<file path="config.mk">
export PLATFORM = asap7
export DESIGN_NAME = sim_ctrl_mon
export DESIGN_NICKNAME = d
export VERILOG_FILES = /design/src/rtl/sim_ctrl_pkg.sv /design/src/rtl/sim_ctrl_fifo.sv /design/src/rtl/sim_ctrl_mon.sv
export SDC_FILE = /design/constraint.sdc
export NUM_CORES = 1
export LEC_CHECK = 0
export BUFFER_PORTS_ARGS = -buffer_cell BUFx2_ASAP7_75t_R
export CAP_MARGIN = 10
export CORE_AREA = 1 1 18.5 18.7
export CORNER = TC
export CTS_BUF_LIST = BUFx2_ASAP7_75t_R BUFx4_ASAP7_75t_R BUFx8_ASAP7_75t_R
export CTS_CLUSTER_DIAMETER = 30
export CTS_CLUSTER_SIZE = 8
export DETAILED_ROUTE_END_ITERATION = 6
export DIE_AREA = 0 0 19.5 19.7
export GPL_ROUTABILITY_DRIVEN = 0
export PLACE_DENSITY = 0.79
export SLEW_MARGIN = 5
export SYNTH_ARGS = -nofsm -noshare
export SYNTH_HDL_FRONTEND = slang
export SYNTH_SLANG_ARGS = --single-unit
</file>
<file path="constraint.sdc">
# times in ps, capacitances in fF
create_clock -name clk -period 490 [get_ports clk]
set_clock_uncertainty 10 [all_clocks]
set_input_delay 98 -clock clk [delete_from_list [all_inputs] [get_ports clk]]
set_output_delay 98 -clock clk [all_outputs]
set_load 5 [all_outputs]
</file>
<file path="src/rtl/sim_ctrl_pkg.sv">
// sim_ctrl_pkg: shared types and constants for the simulation-control monitor.
//   state_e          - top-level FSM states (run / pass / fail)
//   FC_*             - fail_code encodings reported on the fail_code output
//   PASS_W*/FAIL_W*  - mailbox magic words that terminate a test
//   is_pass_word/is_fail_word - magic-word decoders
`timescale 1ns/1ps
package sim_ctrl_pkg;

  typedef enum logic [1:0] {
    StRun  = 2'd0,
    StPass = 2'd1,
    StFail = 2'd2
  } state_e;

  localparam logic [1:0] FC_NONE   = 2'd0;
  localparam logic [1:0] FC_SW     = 2'd1;
  localparam logic [1:0] FC_WDOG   = 2'd2;
  localparam logic [1:0] FC_BUDGET = 2'd3;

  localparam logic [31:0] PASS_W0 = 32'h0000_0FFF;
  localparam logic [31:0] PASS_W1 = 32'hFFFF_0000;
  localparam logic [31:0] FAIL_W0 = 32'h0000_0EEE;
  localparam logic [31:0] FAIL_W1 = 32'hEEEE_0000;

  function automatic logic is_pass_word(input logic [31:0] w);
    return (w == PASS_W0) || (w == PASS_W1);
  endfunction

  function automatic logic is_fail_word(input logic [31:0] w);
    return (w == FAIL_W0) || (w == FAIL_W1);
  endfunction

endpackage

</file>
<file path="src/rtl/sim_ctrl_fifo.sv">
// sim_ctrl_fifo: synchronous 8-bit x DEPTH FIFO for console characters.
//   clk, rst_b      - clock, asynchronous active-low reset (clears contents)
//   push, push_data - write request and byte
//   pop             - read request (ignored when empty)
//   full, empty     - occupancy flags
//   head            - byte at the head of the FIFO
// A push while full is accepted only if a pop frees an entry in the same cycle.
`timescale 1ns/1ps
module sim_ctrl_fifo #(
  parameter int unsigned DEPTH = 16
) (
  input  logic       clk,
  input  logic       rst_b,
  input  logic       push,
  input  logic [7:0] push_data,
  input  logic       pop,
  output logic       full,
  output logic       empty,
  output logic [7:0] head
);

  localparam int unsigned AW = $clog2(DEPTH);

  logic [7:0]    mem_q [DEPTH];
  logic [AW-1:0] wr_ptr_q, rd_ptr_q;
  logic [AW:0]   count_q;
  logic          do_push, do_pop;

  assign empty   = (count_q == '0);
  assign full    = (count_q == (AW+1)'(DEPTH));
  assign do_pop  = pop && !empty;
  assign do_push = push && (!full || do_pop);
  assign head    = mem_q[rd_ptr_q];

  always_ff @(posedge clk or negedge rst_b) begin
    if (!rst_b) begin
      for (int i = 0; i < DEPTH; i++) mem_q[i] <= '0;
      wr_ptr_q <= '0;
      rd_ptr_q <= '0;
      count_q  <= '0;
    end else begin
      if (do_push) begin
        mem_q[wr_ptr_q] <= push_data;
        wr_ptr_q        <= wr_ptr_q + AW'(1);
      end
      if (do_pop) rd_ptr_q <= rd_ptr_q + AW'(1);
      case ({do_push, do_pop})
        2'b10:   count_q <= count_q + (AW+1)'(1);
        2'b01:   count_q <= count_q - (AW+1)'(1);
        default: count_q <= count_q;
      endcase
    end
  end

endmodule

</file>
<file path="src/rtl/sim_ctrl_mon.sv">
// sim_ctrl_mon: simulation-control monitor. Snoops AHB-Lite writes to a mailbox
// address and decodes pass / fail / console-character events; also enforces an
// idle-retire watchdog and a run-cycle budget.
//   clk, rst_b          - clock, asynchronous active-low reset
//   ahb_*               - snooped AHB-Lite signals
//   retire              - per-hart retire strobes
//   char_valid/data/ready - console FIFO drain port (pop on valid && ready)
//   done, pass, fail    - sticky termination status
//   fail_code           - failure cause (FC_SW / FC_WDOG / FC_BUDGET)
//   cycle_cnt           - saturating count of cycles spent running
//   drop_cnt            - saturating count of bytes lost to a full FIFO
`timescale 1ns/1ps
module sim_ctrl_mon
  import sim_ctrl_pkg::*;
#(
  parameter int unsigned        NUM_HARTS   = 1,
  parameter int unsigned        ADDR_W      = 32,
  parameter logic [ADDR_W-1:0]  MBOX_ADDR   = 32'h6000_fff8,
  parameter int unsigned        WDOG_CYCLES = 5000,
  parameter logic [31:0]        MAX_CYCLES  = 32'hFFFF_FFFF,
  parameter int unsigned        FIFO_DEPTH  = 16
) (
  input  logic                 clk,
  input  logic                 rst_b,
  input  logic [1:0]           ahb_htrans,
  input  logic [ADDR_W-1:0]    ahb_haddr,
  input  logic                 ahb_hwrite,
  input  logic                 ahb_hready,
  input  logic [31:0]          ahb_hwdata,
  input  logic [NUM_HARTS-1:0] retire,
  input  logic                 char_ready,
  output logic                 char_valid,
  output logic [7:0]           char_data,
  output logic                 done,
  output logic                 pass,
  output logic                 fail,
  output logic [1:0]           fail_code,
  output logic [31:0]          cycle_cnt,
  output logic [7:0]           drop_cnt
);

  localparam int unsigned IDLE_W = $clog2(WDOG_CYCLES + 1);

  state_e            state_q, state_d;
  logic [1:0]        fail_code_q, fail_code_d;
  logic              pend_q, pend_d;
  logic [IDLE_W-1:0] idle_q, idle_d;
  logic [31:0]       cycle_cnt_q, cycle_cnt_d;
  logic [7:0]        drop_cnt_q, drop_cnt_d;
  logic              pass_q, fail_q, done_q;

  logic in_run, addr_accept, data_done;
  logic sw_pass, sw_fail, char_push, wdog_hit, budget_hit;
  logic fifo_full, fifo_empty, fifo_pop;

  // htrans[1] covers both NONSEQ and SEQ.
  assign addr_accept = ahb_hready && ahb_htrans[1] && ahb_hwrite && (ahb_haddr == MBOX_ADDR);
  assign data_done   = pend_q && ahb_hready;
  // On a ready cycle the old data phase ends and a new address phase may start.
  assign pend_d      = ahb_hready ? addr_accept : pend_q;

  assign in_run     = (state_q == StRun);
  assign sw_pass    = in_run && data_done && is_pass_word(ahb_hwdata);
  assign sw_fail    = in_run && data_done && is_fail_word(ahb_hwdata);
  assign char_push  = in_run && data_done && !is_pass_word(ahb_hwdata)
                      && !is_fail_word(ahb_hwdata);
  assign wdog_hit   = in_run && (idle_q == IDLE_W'(WDOG_CYCLES));
  // Fire on the edge where the count reaches the budget so the reported
  // cycle_cnt equals MAX_CYCLES.
  assign budget_hit = in_run && (MAX_CYCLES != 32'd0) && (cycle_cnt_q == MAX_CYCLES - 32'd1);

  assign char_valid = !fifo_empty;
  assign fifo_pop   = char_valid && char_ready;

  always_comb begin
    state_d     = state_q;
    fail_code_d = fail_code_q;
    case (state_q)
      StRun: begin
        if (sw_pass) begin
          state_d = StPass;
        end else if (sw_fail) begin
          state_d     = StFail;
          fail_code_d = FC_SW;
        end else if (wdog_hit) begin
          state_d     = StFail;
          fail_code_d = FC_WDOG;
        end else if (budget_hit) begin
          state_d     = StFail;
          fail_code_d = FC_BUDGET;
        end
      end
      default: ;
    endcase
  end

  always_comb begin
    idle_d      = idle_q;
    cycle_cnt_d = cycle_cnt_q;
    drop_cnt_d  = drop_cnt_q;
    if (in_run) begin
      if (|retire) idle_d = '0;
      else if (idle_q != IDLE_W'(WDOG_CYCLES)) idle_d = idle_q + IDLE_W'(1);
      if (cycle_cnt_q != 32'hFFFF_FFFF) cycle_cnt_d = cycle_cnt_q + 32'd1;
    end
    if (char_push && fifo_full && !fifo_pop && (drop_cnt_q != 8'hFF)) begin
      drop_cnt_d = drop_cnt_q + 8'd1;
    end
  end

  always_ff @(posedge clk or negedge rst_b) begin
    if (!rst_b) begin
      state_q     <= StRun;
      fail_code_q <= FC_NONE;
      pend_q      <= 1'b0;
      idle_q      <= '0;
      cycle_cnt_q <= '0;
      drop_cnt_q  <= '0;
      pass_q      <= 1'b0;
      fail_q      <= 1'b0;
      done_q      <= 1'b0;
    end else begin
      state_q     <= state_d;
      fail_code_q <= fail_code_d;
      pend_q      <= pend_d;
      idle_q      <= idle_d;
      cycle_cnt_q <= cycle_cnt_d;
      drop_cnt_q  <= drop_cnt_d;
      pass_q      <= (state_d == StPass);
      fail_q      <= (state_d == StFail);
      done_q      <= (state_d != StRun);
    end
  end

  sim_ctrl_fifo #(
    .DEPTH (FIFO_DEPTH)
  ) u_fifo (
    .clk       (clk),
    .rst_b     (rst_b),
    .push      (char_push),
    .push_data (ahb_hwdata[7:0]),
    .pop       (fifo_pop),
    .full      (fifo_full),
    .empty     (fifo_empty),
    .head      (char_data)
  );

  assign done      = done_q;
  assign pass      = pass_q;
  assign fail      = fail_q;
  assign fail_code = fail_code_q;
  assign cycle_cnt = cycle_cnt_q;
  assign drop_cnt  = drop_cnt_q;

endmodule

</file>
-- Word level (Yosys, flattened, before mapping)
Cells that the tools add are included.
- bits in registers: 202
- input port bits: 72
- output and inout port bits: 54
- $add $sub $neg: 7
- magnitude comparators: 3
- eq/ne operators: 15
- mux-type cells: 17
- bitwise gates (word level): 3
- reductions and logical operators: 35
- operators by type and width (kind ; number):
    $bwmux 128 ; 1
    $eq 32x32->1 const B ; 3
    $eq 32x12->1 const B ; 2
    $add 32x1->32 const B ; 1
    $bmux 8 s4 ; 1
    $demux 8 s4 ; 1
    $eq 32x31->1 const B ; 1
    $ne 32x32->1 const B ; 1
    $mux 13 ; 2
    $mux 8 ; 3
    $logic_and 1x1->1 ; 18
    $mux 2 ; 8
    $add 13x1->13 const B ; 1
    $eq 13x13->1 const B ; 1
    $ne 13x13->1 const B ; 1
    $ge 5x5->1 const B ; 2
    $not 4->5 ; 2
    $pmux 5 s2 ; 1
    $add 4x1->4 const B ; 2
    $add 8x1->8 const B ; 1
    $ne 8x8->1 const B ; 1
    $reduce_bool 2->1 ; 3
    $add 5x1->5 const B ; 1
    $eq 5x5->1 const B ; 1
    other kinds (12) ; 21

-- Longest topological paths before layout
- word-level depth: 8
- mapped depth: 15

-- By module
From an unflattened synthesis, not the netlist that was laid out.
- cell total of the unflattened synthesis: 1115
- area total of the unflattened synthesis: 161.124 µm²
- modules (own cells, without submodules) (module ; instances ; cells an instance ; area an instance (µm²) ; seq. area each (µm²)):
    sim_ctrl_fifo ; 1 ; 752 ; 110.166 ; 53.450
    sim_ctrl_mon ; 1 ; 363 ; 50.957 ; 23.124

-- Worst setup path after synthesis
Ideal clock, no wire load.
- kind: input to register
- start: input port ahb_hwdata[13]
- end: register u_fifo.count_q[3]
- library setup time: 28.4 ps
- arrival time: 455.4 ps
- slack: -3.7 ps
- cell stages on the path: 14
- path buffers: 3
- cell sequence: OR4x2 OR5x1 NOR3x1 AO32x1 BUFx6f BUFx12f OA21x2 BUFx3 FAx1 INVx1 FAx1 NOR2x1 AO22x1 XNOR2x1
- cells in the longest elaborated chain, start to end: 8
- elaborated cells between the ends (all ways): 15
- those cells by class: eq/ne: 6; mux: 1; reduce/logical: 8
- RTL lines (element ; line ; source):
    start, declared ; sim_ctrl_mon.sv:29 ; input logic [31:0] ahb_hwdata,
    $eq 32x12->1 or $eq 32x32->1 (tied branches) ; sim_ctrl_pkg.sv:26 ; return (w == PASS_W0) || (w == PASS_W1);
    $logic_or 1x1->1 ; sim_ctrl_pkg.sv:26 ;
    $logic_not 1->1 ; sim_ctrl_mon.sv:65 ; assign char_push = in_run && data_done && !is_pass_word(ahb_hwdata)
    $logic_and 1x1->1 ; sim_ctrl_mon.sv:65 ;
    $logic_and 1x1->1 * ; sim_ctrl_mon.sv:66 ; && !is_fail_word(ahb_hwdata);
    $logic_and 1x1->1 * ; sim_ctrl_fifo.sv:32 ; assign do_push = push && (!full || do_pop);
    $eq 2x1->1 or $eq 2x2->1 (tied branches) ; sim_ctrl_fifo.sv:47 ; case ({do_push, do_pop})
    $pmux 5 s2 or $reduce_bool 2->1 (tied branches) ; - ;
    end signal, assigned ; sim_ctrl_fifo.sv:48 ; 2'b10: count_q <= count_q + (AW+1)'(1);
    end signal, assigned ; sim_ctrl_fifo.sv:49 ; 2'b01: count_q <= count_q - (AW+1)'(1);
    end signal, assigned ; sim_ctrl_fifo.sv:50 ; default: count_q <= count_q;
    end, declared ; sim_ctrl_fifo.sv:26 ; logic [AW:0] count_q;
Every way passes the cells marked *; elsewhere a longest branch is shown, timed or not.
A chain may end at the register's enable or synchronous reset.

-- Worst setup path in the final report
- start: register u_fifo.rd_ptr_q[0]
- end: output port char_data[0]
- cells in the longest elaborated chain, start to end: 4
- RTL lines (element ; line ; source):
    start, declared ; sim_ctrl_fifo.sv:25 ; logic [AW-1:0] wr_ptr_q, rd_ptr_q;
    start signal, assigned ; sim_ctrl_fifo.sv:46 ; if (do_pop) rd_ptr_q <= rd_ptr_q + AW'(1);
    $not 4->5 (not written as such) ; sim_ctrl_fifo.sv:33 ; assign head = mem_q[rd_ptr_q];
    $bmux 8 s4 ; sim_ctrl_fifo.sv:33 ;
    $mux 8 (not written as such) (2 in a row) ; sim_ctrl_fifo.sv:33 ;
    end, declared ; sim_ctrl_mon.sv:33 ; output logic [7:0] char_data,
No other way between the ends. The select of a mux whose other input is x is not followed.

==> metrics.txt <==
# TYPE chip_impl_metric gauge
chip_impl_metric{name="grt_start_max_net_pins",unit=""} 97
chip_impl_metric{name="ir_worst_vdd",unit="V"} 0.00310
chip_impl_metric{name="report.power.total",unit="W"} 0.00135
chip_impl_metric{name="finalHoldViolations",unit=""} 0
chip_impl_metric{name="vias_per_cell",unit=""} 7.52
chip_impl_info{name="endpoint_kind",value="primary output"} 1
chip_impl_metric{name="preCtsSetupSlack",unit="ps"} 22.0
chip_impl_metric{name="die-height",unit="um"} 19.7
chip_impl_metric{name="amount_of_wire_on_m4_after_detailed_routing",unit="um"} 595
chip_impl_metric{name="critical_path_arrival",unit="ps"} 385
chip_impl_metric{name="grt-ovfl-total",unit=""} 0
chip_impl_metric{name="routed_wl",unit="um"} 3640
chip_impl_metric{name="drt-m2-wl",unit="um"} 1190
chip_impl_metric{name="timing.final.crit_period",unit="ps"} 493
chip_impl_metric{name="ys_seq_area_frac",unit=""} 0.461
chip_impl_metric{name="drt_iter0_markers",unit=""} 321
chip_impl_metric{name="p_leak",unit="nW"} 144
chip_impl_metric{name="crit_fanout",unit=""} 6
chip_impl_metric{name="die_width",unit="um"} 19.5
chip_impl_metric{name="setup_viol",unit=""} 3
chip_impl_metric{name="num-fill-cells",unit=""} 1529
chip_impl_info{name="violations_in_the_final_reports",value="negative setup slack"} 1
chip_impl_metric{name="detailedPlacementHpwl",unit="um"} 2500
chip_impl_metric{name="syn-instance-count",unit=""} 1148
chip_impl_metric{name="synth_top_area_frac",unit=""} 0.461
chip_impl_metric{name="via_count_of_the_first_global_routing_pass",unit=""} 11083
chip_impl_metric{name="max_freq",unit="MHz"} 2030
chip_impl_info{name="ctsRootBufferMaster",value="BUFx4_ASAP7_75t_R"} 1
chip_impl_metric{name="cts_buffers",unit=""} 29
chip_impl_info{name="worst_hold_path_type",value="input port to asynchronous set/reset pin"} 1
chip_impl_metric{name="max-slew-margin-rel",unit=""} 0.289
chip_impl_metric{name="place_inst",unit=""} 1555
chip_impl_metric{name="post_route_cells_drive_above_1_share",unit=""} 0.294
chip_impl_info{name="status",value="finished with violations"} 1
chip_impl_metric{name="layoutNonFillerInstCount",unit=""} 1598
chip_impl_metric{name="synth-warning-count",unit=""} 1
chip_impl_metric{name="numClockSinks",unit=""} 202
chip_impl_info{name="tritoncts_clock_tree",value="built"} 1
chip_impl_metric{name="timing_max_transition_violations_final",unit=""} 0
chip_impl_info{name="rsz0062_at_grt",value="true"} 1
chip_impl_metric{name="buffer_ports.inserted",unit=""} 124
chip_impl_metric{name="timing_worst_slew_pin_value",unit="ps"} 228
chip_impl_metric{name="grt_pass1_wl",unit="um"} 5740
chip_impl_metric{name="final_nets",unit=""} 1542
chip_impl_metric{name="worst_skew_pair.late_latency",unit="ps"} 101
chip_impl_metric{name="grtUsageTotal",unit=""} 0.114
chip_impl_metric{name="route.detailed.drc",unit=""} 0
chip_impl_metric{name="fin_ws",unit="ps"} -2.57
chip_impl_metric{name="avgRoutedWirePerCell",unit="um"} 2.28
chip_impl_metric{name="dieArea",unit="um2"} 384
chip_impl_metric{name="core_region_area",unit="um2"} 306
chip_impl_metric{name="top_level_ports",unit=""} 126
chip_impl_metric{name="final_antenna_net_count",unit=""} 0
chip_impl_metric{name="detailedRoute.firstPassIterationCount",unit=""} 4
chip_impl_metric{name="powerDensity",unit="nW/um2"} 7050
chip_impl_metric{name="mappedNetlistArea",unit="um2"} 166
chip_impl_info{name="synth.largest_area_cell",value="DFFASRHQNx1_ASAP7_75t_R"} 1
chip_impl_metric{name="area.growth.synth_to_final",unit="%"} 15.2
chip_impl_info{name="worstSetupStartpointType",value="flop"} 1
chip_impl_metric{name="drv_cap",unit=""} 0
chip_impl_metric{name="synthDistinctLibCells",unit=""} 40
chip_impl_metric{name="period_share",unit=""} 1.01
chip_impl_metric{name="synth.ff_latch_count",unit=""} 202
chip_impl_info{name="setup.worst_path.class",value="flop to primary output"} 1
chip_impl_metric{name="clock_tree.htree_level_count",unit=""} 1
chip_impl_metric{name="cp.required",unit="ps"} 382
chip_impl_metric{name="placement_rows",unit=""} 65
chip_impl_metric{name="n_antenna_cell",unit=""} 0
chip_impl_metric{name="cts.reportedPaths.clkPinSlew",unit="ps"} 14
chip_impl_info{name="final_cell_mix",value="202 x DFFASRHQNx1_ASAP7_75t_R, 202 x TIEHIx1_ASAP7_75t_R, 133 x INVx1_ASAP7_75t_R, 133 x NAND2x1_ASAP7_75t_R, 118 x BUFx2_ASAP7_75t_R"} 1
chip_impl_metric{name="postSynthAreaPerCell",unit="um2"} 0.145
chip_impl_metric{name="via_count",unit=""} 12023
chip_impl_info{name="synth_top_cells_by_area",value="DFFASRHQNx1_ASAP7_75t_R 46%, NAND2x1_ASAP7_75t_R 7.0%, OAI21x1_ASAP7_75t_R 5.5%"} 1
chip_impl_metric{name="start_util",unit=""} 0.542
chip_impl_metric{name="clock_path_buffers",unit=""} 3
chip_impl_metric{name="route.m3.wl",unit="um"} 1800
## flip-flops by register name, indices dropped and copies added (netlist names)
signal / cells
fail: 1
pass: 1
idle_q: 13
u_fifo.wr_ptr_q: 4
done: 1
fail_code: 2
u_fifo.count_q: 5
u_fifo.mem_q: 128
state_q: 2
drop_cnt: 8
pend_q: 1
cycle_cnt: 32
u_fifo.rd_ptr_q: 4
## stage by stage
stage | TNS [ps] | cell area (um2) | hold slack, ps | util
after floorplan | 0 | 175 | 43.8 | -
after global placement | 0 | 184 | 45.5 | 0.602
after detailed placement | 0 | 184 | 46.5 | 0.602
after CTS | -0.309 | 190 | 2.17 | 0.622
after global routing | -107 | 191 | 5.75 | 0.625
final | -4.92 | 191 | 6.62 | 0.625
## worst max-delay path, stage by stage (launching register included)
cell and delay [ps]:
DFFASRHQNx1_ASAP7_75t_R 61, BUFx6f_ASAP7_75t_R 26, BUFx6f_ASAP7_75t_R 20, BUFx12f_ASAP7_75t_R 18, AND2x4_ASAP7_75t_R 19, AO21x1_ASAP7_75t_R 21
OA21x2_ASAP7_75t_R 25, OAI21x1_ASAP7_75t_R 10, AND3x1_ASAP7_75t_R 36, AO21x1_ASAP7_75t_R 21, BUFx3_ASAP7_75t_R 24
## power by group
group | internal [W] | leakage (nW) | switching, W
Combinational | 0.000264 | 101 | 0.000299
Sequential | 0.000405 | 36.9 | 0.0000216
Clock | 0.000191 | 6.77 | 0.000168
Total | 0.000860 | 144 | 0.000488
## cells in the mapped netlist
library cell	count
AND5x2_ASAP7_75t_R	7
OAI21x1_ASAP7_75t_R	79
OR3x1_ASAP7_75t_R	41
AO211x2_ASAP7_75t_R	2
AND4x2_ASAP7_75t_R	1
AO21x1_ASAP7_75t_R	51
XNOR2x2_ASAP7_75t_R	30
AO22x1_ASAP7_75t_R	3
AOI211x1_ASAP7_75t_R	1
FAx1_ASAP7_75t_R	2
BUFx6f_ASAP7_75t_R	3
AND3x1_ASAP7_75t_R	23
AOI21x1_ASAP7_75t_R	11
INVx1_ASAP7_75t_R	135
AO32x1_ASAP7_75t_R	2
BUFx2_ASAP7_75t_R	58
XOR2x2_ASAP7_75t_R	1
NAND2x1_ASAP7_75t_R	133
OA21x2_ASAP7_75t_R	84
INVx2_ASAP7_75t_R	1
INVx3_ASAP7_75t_R	2
BUFx3_ASAP7_75t_R	17
TIEHIx1_ASAP7_75t_R	1
AND2x2_ASAP7_75t_R	36
OA211x2_ASAP7_75t_R	44
OR5x1_ASAP7_75t_R	26
AO221x2_ASAP7_75t_R	1
OA22x2_ASAP7_75t_R	1
OR4x2_ASAP7_75t_R	1
BUFx4f_ASAP7_75t_R	3
NOR2x1_ASAP7_75t_R	19
XNOR2x1_ASAP7_75t_R	4
OR2x2_ASAP7_75t_R	15
NOR3x2_ASAP7_75t_R	1
OR4x1_ASAP7_75t_R	86
AND5x1_ASAP7_75t_R	4
DFFASRHQNx1_ASAP7_75t_R	202
AND4x1_ASAP7_75t_R	11
BUFx12f_ASAP7_75t_R	2
NOR3x1_ASAP7_75t_R	4
## layout make-up
| class | count | area [um2] | area share |
|---|---|---|---|
| Sequential cell | 202 | 76.6 | 0.400 |
| Multi-Input combinational cell | 724 | 76.5 | 0.400 |
| Timing Repair Buffer | 171 | 14.4 | 0.0755 |
| Tie cell | 202 | 8.84 | 0.0462 |
| Inverter | 138 | 6.15 | 0.0322 |
| Clock buffer | 29 | 4.86 | 0.0254 |
| Tap cell | 130 | 3.79 | 0.0198 |
| Clock inverter | 2 | 0.175 | 0.000915 |
## per-layer routing
metal / up-vias / part of all wire / track usage
M7: - / 0 / 0
M6: 0 / 0 / 0
M5: 0 / 0.017 / 0.0167
M4: 77 / 0.16 / 0.0390
M3: 980 / 0.49 / 0.228
M2: 6606 / 0.33 / 0.274
M1: 4360 / - / -
## path summary, 6_finish.rpt
kind                            slack (ps)          endpoint               start  cells after the start
worst max-delay path                    -3      char_data[0]  u_fifo.rd_ptr_q[0]                     10
worst min-delay path                     7  u_fifo.mem_q[53]               rst_b                      2
worst max register to register          65  u_fifo.mem_q[59]          state_q[1]                      8
worst min register to register          46  u_fifo.mem_q[16]    u_fifo.mem_q[16]                      1
max in group asynchronous              310     cycle_cnt[11]               rst_b                      3
min in group clk                        16            pend_q       ahb_haddr[27]                      3
## cell families after synthesis
logic type,Yosys count,synth area share
compound gates,279,0.182
xor+xnor,35,0.0342
fa+ha+maj,2,0.00246
buf+inv,221,0.0791
flops,202,0.461
other cells,1,0.000263
simple gates,408,0.241
## what timing repair did
action,4_1_cts,5_1_grt
endpoints found under the setup margin,8,8
cloned,1,2
pin swaps,0,5
hold endpoints to repair,5,1
setup buffers,3,4
resized for setup,20,7
hold buffers,1,1
Note: power is estimated with default switching activity, not from simulation.
